**src/rtl/vga_scan_gen.sv**
```systemverilog
// Raster scan generator for the VGA output path: pixel-rate divider, horizontal/vertical
// counters, registered sync/visible decodes and frame strobes for the sprite drawers.
module vga_scan_gen #(
    parameter int PIX_DIV = 4,
    parameter int H_VIS   = 640,
    parameter int H_FP    = 16,
    parameter int H_SYNC  = 96,
    parameter int H_BP    = 48,
    parameter int V_VIS   = 480,
    parameter int V_FP    = 10,
    parameter int V_SYNC  = 2,
    parameter int V_BP    = 33
) (
    input  logic        clk,
    input  logic        rst_n,
    input  logic        run,
    output logic [9:0]  horCnt,
    output logic [9:0]  verCnt,
    output logic        hsync,
    output logic        vsync,
    output logic        videoOn,
    output logic        pixTick,
    output logic        frameTick,
    output logic [15:0] frameCnt
);

    localparam int DIV_W = (PIX_DIV > 1) ? $clog2(PIX_DIV) : 1;
    localparam logic [DIV_W-1:0] DIV_LAST = DIV_W'(PIX_DIV - 1);

    // Timing boundaries are formed at 11 bits so the parameter sums cannot overflow.
    localparam logic [10:0] H_LAST       = 11'(H_VIS + H_FP + H_SYNC + H_BP - 1);
    localparam logic [10:0] V_LAST       = 11'(V_VIS + V_FP + V_SYNC + V_BP - 1);
    localparam logic [10:0] H_VIS_END    = 11'(H_VIS);
    localparam logic [10:0] V_VIS_END    = 11'(V_VIS);
    localparam logic [10:0] H_SYNC_FIRST = 11'(H_VIS + H_FP);
    localparam logic [10:0] H_SYNC_LAST  = 11'(H_VIS + H_FP + H_SYNC - 1);
    localparam logic [10:0] V_SYNC_FIRST = 11'(V_VIS + V_FP);
    localparam logic [10:0] V_SYNC_LAST  = 11'(V_VIS + V_FP + V_SYNC - 1);

    logic [DIV_W-1:0] div_cnt;
    logic             tick_q;
    logic [9:0]       hor_next;
    logic [9:0]       ver_next;
    logic [15:0]      frame_next;
    logic             frame_wrap;
    logic [10:0]      hor_wide;
    logic [10:0]      ver_wide;
    logic             hsync_next;
    logic             vsync_next;
    logic             video_next;

    // Gating with run lets a falling run cancel a pending advance in the same cycle.
    assign pixTick = tick_q & run;

    always_comb begin
        hor_next   = horCnt;
        ver_next   = verCnt;
        frame_next = frameCnt;
        frame_wrap = 1'b0;
        if (pixTick) begin
            if ({1'b0, horCnt} == H_LAST) begin
                hor_next = 10'd0;
                if ({1'b0, verCnt} == V_LAST) begin
                    ver_next   = 10'd0;
                    frame_next = frameCnt + 16'd1;
                    frame_wrap = 1'b1;
                end else begin
                    ver_next = verCnt + 10'd1;
                end
            end else begin
                hor_next = horCnt + 10'd1;
            end
        end
    end

    // Decoding the next-state coordinates keeps the registered syncs aligned with the counters.
    always_comb begin
        hor_wide   = {1'b0, hor_next};
        ver_wide   = {1'b0, ver_next};
        hsync_next = 1'b1;
        vsync_next = 1'b1;
        video_next = 1'b0;
        if (run) begin
            hsync_next = !((hor_wide >= H_SYNC_FIRST) && (hor_wide <= H_SYNC_LAST));
            vsync_next = !((ver_wide >= V_SYNC_FIRST) && (ver_wide <= V_SYNC_LAST));
            video_next = (hor_wide < H_VIS_END) && (ver_wide < V_VIS_END);
        end
    end

    always_ff @(posedge clk or negedge rst_n) begin
        if (!rst_n) begin
            div_cnt <= '0;
            tick_q  <= 1'b0;
        end else if (!run) begin
            div_cnt <= '0;
            tick_q  <= 1'b0;
        end else begin
            tick_q  <= (div_cnt == DIV_LAST);
            div_cnt <= (div_cnt == DIV_LAST) ? '0 : div_cnt + 1'b1;
        end
    end

    always_ff @(posedge clk or negedge rst_n) begin
        if (!rst_n) begin
            horCnt    <= 10'd0;
            verCnt    <= 10'd0;
            frameCnt  <= 16'd0;
            hsync     <= 1'b1;
            vsync     <= 1'b1;
            videoOn   <= 1'b0;
            frameTick <= 1'b0;
        end else begin
            horCnt    <= hor_next;
            verCnt    <= ver_next;
            frameCnt  <= frame_next;
            hsync     <= hsync_next;
            vsync     <= vsync_next;
            videoOn   <= video_next;
            frameTick <= frame_wrap;
        end
    end

endmodule

```
**config.mk**
```make
export PLATFORM = ihp-sg13g2
export DESIGN_NAME = vga_scan_gen
export DESIGN_NICKNAME = d
export VERILOG_FILES = /design/src/rtl/vga_scan_gen.sv
export SDC_FILE = /design/constraint.sdc
export NUM_CORES = 1
export LEC_CHECK = 0
export ABC_AREA = 1
export BUFFER_PORTS_ARGS = -buffer_cell sg13g2_buf_4
export CAP_MARGIN = 5
export CORE_ASPECT_RATIO = 0.7
export CORE_MARGIN = 18
export CORE_UTILIZATION = 50
export DETAILED_ROUTE_END_ITERATION = 16
export GPL_TIMING_DRIVEN = 0
export PLACE_DENSITY_LB_ADDON = 0.1
export SYNTH_ARGS = -nofsm -noshare
export SYNTH_HDL_FRONTEND = slang
export SYNTH_SLANG_ARGS = --single-unit
export TNS_END_PERCENT = 1
```
**constraint.sdc**
```tcl
create_clock -name clk -period 2.63 [get_ports clk]
set_input_delay 0.263 -clock clk [delete_from_list [all_inputs] [get_ports clk]]
set_output_delay 0.263 -clock clk [all_outputs]
set_load 0.01 [all_outputs]
```
After elaboration in Yosys (flattened, before gate mapping)
Cells that the tools add are included. Widths: inputs -> output; s select.

Reduce and logical (&&, ||, !) cells: 6. Multiplexer cells: 14. Magnitude comparators: 6. Add/sub/neg operators: 4. Bitwise operators: 1. Equal/unequal tests: 3.

Operators by type and width (number): $mux 10 (5); $add 10x1->10 const B (2); $eq 10x10->1 const B (2); $add 16x1->16 const B (1); $ge 10x10->1 const B (1); $ge 10x9->1 const B (1); $le 10x10->1 const B (1); $le 10x9->1 const B (1); $lt 10x10->1 const B (1); $lt 10x9->1 const B (1); $mux 1 (7); $mux 2 (2); $logic_and 1x1->1 (3); $reduce_and 3->1 (1); $add 2x1->2 const B (1); $eq 2x2->1 const B (1); $logic_not 1->1 (2); $and 1x1->1 (1).

Bits of input ports: 3. Bits in registers: 43. Output and inout port bits: 41.

Depth between registers and ports, before layout
Gate-level depths: netlist of the first run.

Depth after elaboration: 8. Mapped depth: 12.

Worst setup path after synthesis of the first run
No wires, ideal clock.

Kind: input -> register. Start: input run. End: register hsync. Required time: 2.511 ns. Data arrival time: 1.157 ns. Path buffers: 0. Path slack: 1.354 ns. Stages on the path: 12. Cells stage by stage: nand2_2 > nor2_2 > nand3_1 > nor2_2 > nand3_1 > inv_2 > nand2_2 > nand2_1 > nand3_1 > nor2b_2 > nand2_2 > nor2_2.

Word-level cells in the longest chain between the ends: 6.

RTL lines: start, declared (RTL line 16) `input logic run,`; $and 1x1->1 (RTL line 53) `assign pixTick = tick_q & run;`; $mux 10 (RTL line 60) `if (pixTick) begin`; $ge 10x10->1 or $le 10x10->1 (tied branches) (RTL line 84) `hsync_next = !((hor_wide >= H_SYNC_FIRST) && (hor_wide <= H_SYNC_LAST));`; $logic_and 1x1->1 (RTL line 84); $logic_not 1->1 (RTL line 84); $mux 1 * (RTL line 83) `if (run) begin`; end signal, assigned (RTL line 116) `hsync <= hsync_next;`; end, declared (RTL line 19) `output logic hsync,`.

Every way passes the cells marked *; elsewhere a longest branch is shown, timed or not. A chain may end at the register's enable or synchronous reset.

Worst setup path in the final report of the first run
Start: register horCnt[8]. End: register vsync.

Word-level cells in the longest chain between the ends: 7.

RTL lines: start, declared (RTL line 17) `output logic [9:0] horCnt,`; start signal, assigned (RTL line 113) `horCnt <= hor_next;`; $eq 10x10->1 * (RTL line 61) `if ({1'b0, horCnt} == H_LAST) begin`; $mux 10 * (RTL line 61); $mux 10 * (RTL line 60); via ver_next[9] (RTL line 43) `logic [9:0] ver_next;`; $ge 10x9->1 or $le 10x9->1 (tied branches) (RTL line 85) `vsync_next = !((ver_wide >= V_SYNC_FIRST) && (ver_wide <= V_SYNC_LAST));`; $logic_and 1x1->1 * (RTL line 85); $logic_not 1->1 * (RTL line 85); $mux 1 * (RTL line 83); end signal, assigned (RTL line 117) `vsync <= vsync_next;`; end, declared (RTL line 20) `output logic vsync,`.

Mark *: on every way through the listed nets, which the timed path passes. The rest lies on a longest branch.

==> results of run 1 <==
-- layer usage --
layer   vias to the layer above  share of wire  track usage
Metal1                      872              -            -
Metal2                      693           0.49        0.149
Metal3                       14           0.51        0.112
Metal4                        0         0.0076            0
Metal5                        -              0            0
-- cell families after synthesis --
group / share of synthesized area
xor gates and xnor gates: 0.0785
DFF: 0.569
and+or+nand+nor: 0.270
AOI/OAI and AO/OA: 0.0255
buffers and inverters: 0.0569
-- sequential cells by signal, summed over array words and instances, names as in the netlist --
name       flops
div_cnt        2
frameCnt      16
frameTick      1
horCnt        10
hsync          1
tick_q         1
verCnt        10
videoOn        1
vsync          1
-- cell type report --
class	instances	share of cell area
Sequential cell	43	0.464
Multi-Input combinational cell	143	0.305
Timing Repair Buffer	51	0.150
Inverter	37	0.0464
Clock buffer	9	0.0288
Clock inverter	5	0.00600
-- metrics by stage --
| stage | utilization | hold WS [ns] | setup slack (ns) | cell area [um2] |
|---|---|---|---|---|
| floorplan | - | 0.245 | 1.35 | 3700 |
| global placement | 0.622 | 0.257 | 0.972 | 4320 |
| detailed placement | 0.630 | 0.285 | 0.943 | 4380 |
| CTS | 0.653 | 0.199 | 1.07 | 4540 |
| global route | 0.653 | 0.205 | 0.876 | 4540 |
| finish | 0.653 | 0.207 | 1.06 | 4540 |
-- worst min-delay path by stage --
| stage | from | endpoint | slack (ns) | cells after the start |
|---|---|---|---|---|
| 2_1_floorplan | div_cnt[0] | div_cnt[0] | 0.25 | 1 |
| 3_3_place_gp | div_cnt[0] | div_cnt[0] | 0.26 | 1 |
| 5_1_grt | run | div_cnt[1] | 0.20 | 3 |
| 6_report | run | div_cnt[1] | 0.21 | 3 |
| 3_5_place_dp | div_cnt[0] | div_cnt[0] | 0.29 | 1 |
| 4_1_cts | run | div_cnt[1] | 0.20 | 3 |
-- report_power, final --
group          internal [W]  switching [W]
clock              0.000131       0.000145
sequential         0.000882      0.0000110
combinational     0.0000238      0.0000228
-- critical path: stages (launching register included) --
cell      delay, ns
dfrbpq_1       0.24
nand2_1        0.11
nor2_1         0.10
nand3_1        0.11
nor2_2         0.15
nand3_1        0.35
nand2_1        0.12
inv_1          0.06
nor3_1         0.17
-- cell usage after synthesis (all sizes together) --
cell / number
nand3: 18
a21oi: 5
inv: 37
nor3: 11
xnor2: 17
nand4: 6
nor4: 2
a22oi: 2
o21ai: 3
nand3b: 1
and2: 4
dfrbpq: 43
nor2b: 10
xor2: 3
nor2: 21
nand2: 35
nand2b: 5
-- cell usage in the layout, fill, tap and decap left out, types with 5 or more instances in the layout --
cell	instances
nand3_1	18
buf_1	8
nand4_1	6
nor2b_1	8
nor3_1	10
nor2_1	15
a21oi_1	5
nor2_2	6
dfrbpq_1	43
inv_1	39
nand2_1	31
xnor2_1	17
buf_4	52
==> impl_metrics.env, run 1 <==
export IMPL_clk_latency_ns=0.23
export IMPL_synth_area_top_cells="dfrbpq_1, xnor2_1, nand2_1, inv_1, nand3_1"
export IMPL_fp_dieW_um=139
export IMPL_reg2reg_to="vsync"
export IMPL_synth_cells=223
export IMPL_ir_drop_mv=4.11
export IMPL_drc=0
export IMPL_drtPass1Iterations=4
export IMPL_start_kind="flop"
export IMPL_tightest_slew_ns=0.366
export IMPL_yosys_area_top_type_share=0.569
export IMPL_wl_um=6350
export IMPL_metal3_length_um=3210
export IMPL_grt_pass1_wl_um=10300
export IMPL_metal2_length_um=3090
export IMPL_antenna_found_initial=0
export IMPL_layout_cells_non_filler=288
export IMPL_syn2layout_area_growth_pct=22.7
export IMPL_worstSetupStartpoint="horCnt[8]"
export IMPL_slew_viol_final=0
export IMPL_placed_cells=274
export IMPL_n_antenna_cell=0
export IMPL_relSlewSlack=0.854
export IMPL_grt_max_degree=9
export IMPL_finClkSkew_ns=0.00643
export IMPL_num_io_pins=44
export IMPL_max_freq_mhz=637
export IMPL_numCtsBuffers=9
export IMPL_synth_cell_types=24
export IMPL_rsz0062_at_grt="false"
export IMPL_power_leakage_nw=178
export IMPL_postCtsSetupBuffers=0
export IMPL_nets=288
export IMPL_yosysTopAreaCell="dfrbpq_1"
export IMPL_io_buffer_count=43
export IMPL_setup_viol=0
export IMPL_htreeDepth=3
export IMPL_drt_initial_drc_count=75
export IMPL_hold_violations=0
export IMPL_syn_nets=226
export IMPL_endpoint="vsync"
export IMPL_multiInputGateArea_um2=1380
export IMPL_critPathCaptureType="flop"
export IMPL_cap_viol_max_count=0
export IMPL_routedWlPerCell_um=22.0
export IMPL_reg2regPathDepth=8
export IMPL_cts_root_buf="buf_4"
export IMPL_wl_metal4_um=48
export IMPL_cts_tree="done"
export IMPL_crit_required_ns=2.70
export IMPL_synth_cell_area_um2=3700
export IMPL_r2r_start="horCnt[8]"
export IMPL_syn_area_per_cell_um2=16.6
export IMPL_cts_buffer_depth=2
export IMPL_path_max_fanout=6
export IMPL_die_area_um2=15000
export IMPL_setup_tns_ns=0
export IMPL_yosysSeqAreaShare=0.569
export IMPL_power_total_w=0.00122
export IMPL_die_h_um=108
export IMPL_cts_sinks=43
export IMPL_r2r_slack_ns=1.06
export IMPL_fin_crit_sh=0.597
export IMPL_track_usage=0.0638
export IMPL_post_cts_resized=0
export IMPL_fp_coreArea_um2=6960
export IMPL_critPathKind="reg2reg"
export IMPL_ys_ff_latch=43
export IMPL_drv_fanout=0
export IMPL_ctsHoldBuffers=0
export IMPL_min_path_type="in2reg"
export IMPL_rows=18
export IMPL_drive_gt1_frac=0.240
export IMPL_gp_congestion=0.508
export IMPL_p_per_area_nw_per_um2=268
export IMPL_clkTransAtPathRegs_ns=0.04
export IMPL_outcome="complete, no violations"
export IMPL_ant_nets=0
export IMPL_start_util=0.532
export IMPL_nFillCells=355
export IMPL_n_tap_cell=0
export IMPL_viasPerCell=5.48
export IMPL_final_seq_area_um2=2110
export IMPL_vias=1579
export IMPL_place_hpwl_um=5060
export IMPL_yosysWarnings=1
export IMPL_cp_arrival_ns=1.64
export IMPL_min_period_ns=1.57
export IMPL_grt_pass1_vias=1658
export IMPL_grt_ovfl_total=0
Note: power is estimated with default switching activity, not from simulation.
==> inputs of run 2 (changes only) <==
--- a/config.mk
+++ b/config.mk
@@ -5,7 +5,7 @@
 export SDC_FILE = /design/constraint.sdc
 export NUM_CORES = 1
 export LEC_CHECK = 0
-export ABC_AREA = 1
+export ABC_AREA = 0
 export BUFFER_PORTS_ARGS = -buffer_cell sg13g2_buf_4
 export CAP_MARGIN = 5
 export CORE_ASPECT_RATIO = 0.7
==> constraint.sdc (replaced) <==
create_clock -name clk -period 1.5 [get_ports clk]
set_input_delay 0.15 -clock clk [delete_from_list [all_inputs] [get_ports clk]]
set_output_delay 0.15 -clock clk [all_outputs]
set_load 0.01 [all_outputs]
==> run 2 against run 1 <==
- synthesized area increased by 5.0%
- maximum frequency increased by 5.0%
- highest routed layer unchanged
- largest power group unchanged
- critical endpoint is now frameCnt[15]
- worst hold slack got worse by 0.12 ns
==> impl_metrics.env, run 2 <==
export IMPL_cts_tree="done"
export IMPL_metal2_length_um=3700
export IMPL_vias=1760
export IMPL_place_hpwl_um=5310
export IMPL_yosys_most_used_dff="dfrbpq_1"
export IMPL_largest_reg_flops=16
export IMPL_grt_ovfl_total=0
export IMPL_die_area_um2=15500
export IMPL_clkTransAtPathRegs_ns=0.05
export IMPL_cp_arrival_ns=1.60
export IMPL_power_leakage_nw=192
export IMPL_cts_buffer_depth=2
export IMPL_yosysTopAreaCell="dfrbpq_1"
export IMPL_drc=0
export IMPL_routedWlPerCell_um=24.4
export IMPL_outcome="complete, no violations"
export IMPL_fp_coreArea_um2=7520
export IMPL_nets=294
export IMPL_syn_area_per_cell_um2=18.1
export IMPL_io_buffer_count=43
export IMPL_grt_pass1_vias=1782
export IMPL_drv_fanout=0
export IMPL_reg2regPathDepth=8
export IMPL_r2r_start="horCnt[6]"
export IMPL_gp_congestion=0.482
export IMPL_numCtsBuffers=9
export IMPL_antenna_found_initial=0
export IMPL_cp_cell_sequence="buf_8 -> buf_4 -> or2_2 -> or3_1 -> or4_1 -> buf_1 -> nor4_2 -> xor2_1"
export IMPL_start_kind="flop"
export IMPL_grt_max_degree=9
export IMPL_syn_nets=218
export IMPL_path_max_fanout=8
export IMPL_layout_commonest_cell="buf_4"
export IMPL_start_util=0.517
export IMPL_setup_viol=0
export IMPL_track_usage=0.0644
export IMPL_n_tap_cell=0
export IMPL_grt_pass1_wl_um=11100
export IMPL_final_cell_mix="buf_4, dfrbpq_1, inv_1, xnor2_1, buf_1"
export IMPL_drive_gt1_frac=0.259
export IMPL_wl_metal4_um=84
export IMPL_crit_required_ns=1.61
export IMPL_cp_slowest_stage_delay_ns=0.26
export IMPL_drt_initial_drc_count=94
export IMPL_cts_root_buf="buf_4"
export IMPL_slew_viol_final=0
export IMPL_place_ws_ns=-0.0845
export IMPL_ir_drop_mv=12.3
export IMPL_synth_most_common_cell="dfrbpq_1"
export IMPL_yosys_area_top_type_share=0.542
export IMPL_relSlewSlack=0.884
export IMPL_synth_cells=215
export IMPL_die_h_um=110
export IMPL_reg_largest_list="frameCnt x16, horCnt x10, verCnt x10"
export IMPL_rows=19
export IMPL_drtPass1Iterations=6
export IMPL_final_cell_area_um2=4910
export IMPL_min_period_ns=1.50
export IMPL_cts_sinks=43
export IMPL_cap_viol_max_count=0
export IMPL_fp_dieW_um=141
export IMPL_holdCritStartpoint="run"
export IMPL_setup_ws_ns=0.00359
export IMPL_metal3_length_um=3370
export IMPL_syn2layout_area_growth_pct=26.3
export IMPL_rsz0062_at_grt="true"
export IMPL_placed_cell_area_um2=4610
export IMPL_min_path_type="in2reg"
export IMPL_ys_top_cells_by_count="dfrbpq_1, xnor2_1, nor2_1, inv_1, nand3_1"
export IMPL_max_freq_mhz=668
export IMPL_ys_ff_latch=43
export IMPL_ant_nets=0
export IMPL_regMostFlops="frameCnt"
export IMPL_viasPerCell=5.99
export IMPL_fin_crit_sh=0.998
export IMPL_clk_latency_ns=0.23
export IMPL_critPathKind="reg2reg"
export IMPL_synth_cell_types=29
export IMPL_reg2reg_to="frameCnt[15]"
export IMPL_n_antenna_cell=0
export IMPL_ctsHoldBuffers=0
export IMPL_finClkSkew_ns=0.00405
export IMPL_tightest_slew_ns=0.290
export IMPL_synth_area_top_cells="dfrbpq_1, xnor2_1, xor2_1, nand4_1, nor2_1"
export IMPL_yosysWarnings=1
export IMPL_critPathCaptureType="flop"
export IMPL_holdWs_ns=0.0860
export IMPL_wl_um=7160
export IMPL_htreeDepth=3
export IMPL_yosysSeqAreaShare=0.542
export IMPL_hold_end="tick_q"
export IMPL_p_per_area_nw_per_um2=443
export IMPL_num_io_pins=44
export IMPL_r2r_slack_ns=0.004
export IMPL_cp_slowest_cell="or4_1"
export IMPL_hold_violations=0
export IMPL_min_path_cells=2
export IMPL_synth_cell_area_um2=3880
==> run 2: critical path: cells and delay by family, from the launching register on <==
family | cells | cell delay, ns
flip-flops | 1 | 0.20
AND/OR/NAND/NOR | 4 | 0.77
XOR/XNOR | 1 | 0.13
buffers and inverters | 3 | 0.27
==> run 2: worst max path at each step <==
stage,cells after the start,end,from,slack (ns)
after global routing,8,frameCnt[15],horCnt[6],-0.07
after CTS,7,frameCnt[14],horCnt[6],-0.05
after global placement,6,frameCnt[11],horCnt[9],0.02
final,8,frameCnt[15],horCnt[6],0.004
after floorplan,6,frameCnt[14],horCnt[6],0.23
after detailed placement,7,frameCnt[14],horCnt[6],-0.08
==> run 2: layout make-up <==
type	count	area, um2
buffer	5	56.2
clock buffer	9	131
clock inverter	5	27.2
multi-input combinational	150	1680
timing repair buffer	65	806
sequential	43	2110
fill	381	2610
inverter	17	94.3
==> run 2: cell families (layout without fill, tap and decap cells) <==
| group | after synthesis | count (layout) | synth area share |
|---|---|---|---|
| AO/OA/AOI/OAI | 16 | 16 | 0.0434 |
| buffers and inverters | 22 | 101 | 0.0383 |
| XOR/XNOR | 32 | 32 | 0.120 |
| flip-flops | 43 | 43 | 0.542 |
| AND/OR/NAND/NOR | 102 | 102 | 0.256 |
==> run 2: repair_timing <==
action                                  4_1_cts  5_1_grt
setup buffers                                 1        7
gates resized for setup                       5       11
pin swaps                                     2       10
endpoints found under the setup margin       12       21
==> run 2: power by group <==
group	switching [W]	internal, W	total, W
clock network	0.000255	0.000230	0.000486
logic	0.0000372	0.0000452	0.0000824
registers	0.0000347	0.00157	0.00160
total	0.000327	0.00184	0.00217
==> run 2: through the flow <==
stage | utilization | TNS (ns) | cells | power [W]
6_report | 0.653 | 0 | 294 | 0.00217
5_1_grt | 0.653 | -0.107 | 294 | 0.00224
4_1_cts | 0.640 | -0.0866 | 287 | 0.00218
3_5_place_dp | 0.613 | -0.273 | 272 | 0.00170
3_3_place_gp | 0.600 | 0 | 258 | 0.00169
2_1_floorplan | - | 0 | 215 | 0.00163
==> run 2: layer usage <==
metal   GRT usage  share of wire  up-vias
Metal5          0              0        -
Metal4          0          0.012        0
Metal3      0.111           0.47       16
Metal2      0.150           0.52      803
Metal1          -              -      941
==> inputs of run 3 (changes only) <==
--- a/config.mk
+++ b/config.mk
@@ -10,10 +10,11 @@
 export CAP_MARGIN = 5
 export CORE_ASPECT_RATIO = 0.7
 export CORE_MARGIN = 18
-export CORE_UTILIZATION = 50
+export CORE_UTILIZATION = 30
 export DETAILED_ROUTE_END_ITERATION = 16
 export GPL_TIMING_DRIVEN = 0
 export PLACE_DENSITY_LB_ADDON = 0.1
+export SETUP_SLACK_MARGIN = 0.4
 export SYNTH_ARGS = -nofsm -noshare
 export SYNTH_HDL_FRONTEND = slang
 export SYNTH_SLANG_ARGS = --single-unit
==> constraint.sdc (replaced) <==
create_clock -name clk -period 1.5 [get_ports clk]
set_input_delay 0.3 -clock clk [delete_from_list [all_inputs] [get_ports clk]]
set_output_delay 0.3 -clock clk [all_outputs]
set_load 0.01 [all_outputs]
==> run 3 against run 2 <==
- die area increased by 45%
- critical path depth increased by 1
- sequential share of layout area down 2.5 points
- via count up 3.7%
- worst setup slack better by 0.088 ns
==> impl_metrics.env, run 3 (same netlist as run 2, synthesis figures left out) <==
export IMPL_crit_required_ns=1.61
export IMPL_place_hpwl_um=5970
export IMPL_min_path_type="in2reg"
export IMPL_die_area_um2=22600
export IMPL_relSlewSlack=0.888
export IMPL_drv_fanout=0
export IMPL_switching_power_w=0.000354
export IMPL_cts_root_buf="buf_4"
export IMPL_grt_metal4_usage=0
export IMPL_critPathKind="reg2reg"
export IMPL_ir_drop_mv=3.34
export IMPL_layout_commonest_cell="buf_4"
export IMPL_grt_max_degree=9
export IMPL_cts_tree="done"
export IMPL_track_usage=0.0509
export IMPL_rsz0062_at_grt="true"
export IMPL_numCtsBuffers=9
export IMPL_min_period_ns=1.41
export IMPL_htreeDepth=3
export IMPL_num_io_pins=44
export IMPL_reg_largest_list="frameCnt x16, horCnt x10, verCnt x10"
export IMPL_grt_util_metal3=0.0952
export IMPL_fin_util=0.427
export IMPL_drc=0
export IMPL_grt_ovfl_total=0
export IMPL_drt_initial_drc_count=77
export IMPL_n_antenna_cell=0
export IMPL_nets=316
export IMPL_reg2regPathDepth=9
export IMPL_drive_gt1_frac=0.280
export IMPL_worstSetupStartpoint="horCnt[6]"
export IMPL_start_kind="flop"
export IMPL_p_per_area_nw_per_um2=425
export IMPL_grt_use_metal2=0.109
export IMPL_power_leakage_nw=468
export IMPL_clk_latency_ns=0.23
export IMPL_endpoint="verCnt[7]"
export IMPL_viasPerCell=5.74
export IMPL_start_util=0.316
export IMPL_ant_nets=0
export IMPL_fin_crit_sh=0.939
export IMPL_tightest_slew_ns=0.282
export IMPL_cts_sinks=43
export IMPL_busiest_layer="Metal2"
export IMPL_seq_power_share=0.717
export IMPL_regMostFlops="frameCnt"
export IMPL_cap_viol_max_count=0
export IMPL_largest_reg_flops=16
export IMPL_vias=1825
export IMPL_drtPass1Iterations=4
export IMPL_critPathCaptureType="flop"
export IMPL_final_cell_mix="buf_4, buf_1, dfrbpq_1"
export IMPL_routedWlPerCell_um=25.7
export IMPL_p_sw_frac=0.159
export IMPL_cts_buffer_depth=2
export IMPL_setup_viol=0
export IMPL_pwr_share_comb=0.049
export IMPL_gp_congestion=0.462
export IMPL_clkPwrFrac=0.233
export IMPL_path_max_fanout=5
export IMPL_nFillCells=767
export IMPL_fp_dieW_um=172
export IMPL_setup_ws_ns=0.0913
export IMPL_syn2layout_area_growth_pct=34.8
export IMPL_r2r_slack_ns=0.09
export IMPL_fp_coreArea_um2=12300
export IMPL_max_freq_mhz=710
export IMPL_outcome="complete, no violations"
export IMPL_die_h_um=131
export IMPL_antenna_found_initial=0
export IMPL_grt_pass1_vias=1926
export IMPL_ctsHoldBuffers=0
export IMPL_wl_um=8180
export IMPL_r2r_start="horCnt[6]"
export IMPL_io_buffer_count=43
export IMPL_n_tap_cell=0
export IMPL_cp_arrival_ns=1.52
export IMPL_rows=24
export IMPL_finClkSkew_ns=0.0103
export IMPL_grt_pass1_wl_um=12700
export IMPL_slew_viol_final=0
export IMPL_reg2reg_to="verCnt[7]"
export IMPL_place_ws_ns=-0.0851
export IMPL_clkTransAtPathRegs_ns=0.05
export IMPL_p_int_w=0.00187
export IMPL_holdWs_ns=0.231
export IMPL_hold_violations=0
==> run 3: cell type report <==
class                           count  area [um2]  share of cell area
Timing Repair Buffer               87        1050               0.201
Sequential cell                    43        2120               0.405
Clock buffer                       11         145              0.0277
Multi-Input combinational cell    150        1710               0.327
Inverter                           17        98.0              0.0187
Clock inverter                      5        27.2             0.00520
Buffer                              5        78.0              0.0149
==> run 3: what timing repair did <==
| action | CTS | global route |
|---|---|---|
| resized for setup | 9 | 22 |
| endpoints found under the setup margin | 34 | 35 |
| pin swaps | 14 | 17 |
| setup buffers | 16 | 14 |
==> run 3: critical path: stages, from the launching register on <==
cell and delay, ns:
dfrbpq_2 0.20, buf_8 0.08, buf_16 0.07, or2_1 0.14
or3_1 0.17, buf_8 0.09, nor4_2 0.23, buf_1 0.12
nand3_1 0.09, xnor2_1 0.10
==> run 3: worst min-delay path by stage <==
stage	start	end	slack, ns	depth (start not counted)
2_1_floorplan	div_cnt[0]	div_cnt[0]	0.25	1
3_3_place_gp	div_cnt[0]	div_cnt[0]	0.26	1
3_5_place_dp	div_cnt[0]	div_cnt[0]	0.27	1
4_1_cts	run	tick_q	0.22	2
5_1_grt	run	tick_q	0.21	2
6_report	run	tick_q	0.23	2
==> run 3: per-stage QoR <==
| step | setup TNS (ns) | area, um2 | total power, W | std cells |
|---|---|---|---|---|
| global placement | 0 | 4550 | 0.00170 | 258 |
| finish | 0 | 5240 | 0.00223 | 318 |
| CTS | 0 | 5000 | 0.00223 | 304 |
| floorplan | 0 | 3930 | 0.00164 | 215 |
| global route | -0.0228 | 5240 | 0.00231 | 318 |
| detailed placement | -0.165 | 4650 | 0.00171 | 272 |
==> run 3: layer usage <==
| metal | vias up | routed length (um) |
|---|---|---|
| Metal5 | - | 0 |
| Metal4 | 0 | 67 |
| Metal3 | 13 | 3920 |
| Metal2 | 820 | 4190 |
| Metal1 | 992 | - |
==> run 3: power groups by stage <==
stage	registers (W)	clock network, W	logic [W]
2_1_floorplan	0.00162	0	0.0000175
3_3_place_gp	0.00162	0	0.0000804
3_5_place_dp	0.00162	0	0.0000865
4_1_cts	0.00160	0.000542	0.0000870
5_1_grt	0.00160	0.000593	0.000117
6_report	0.00160	0.000520	0.000110
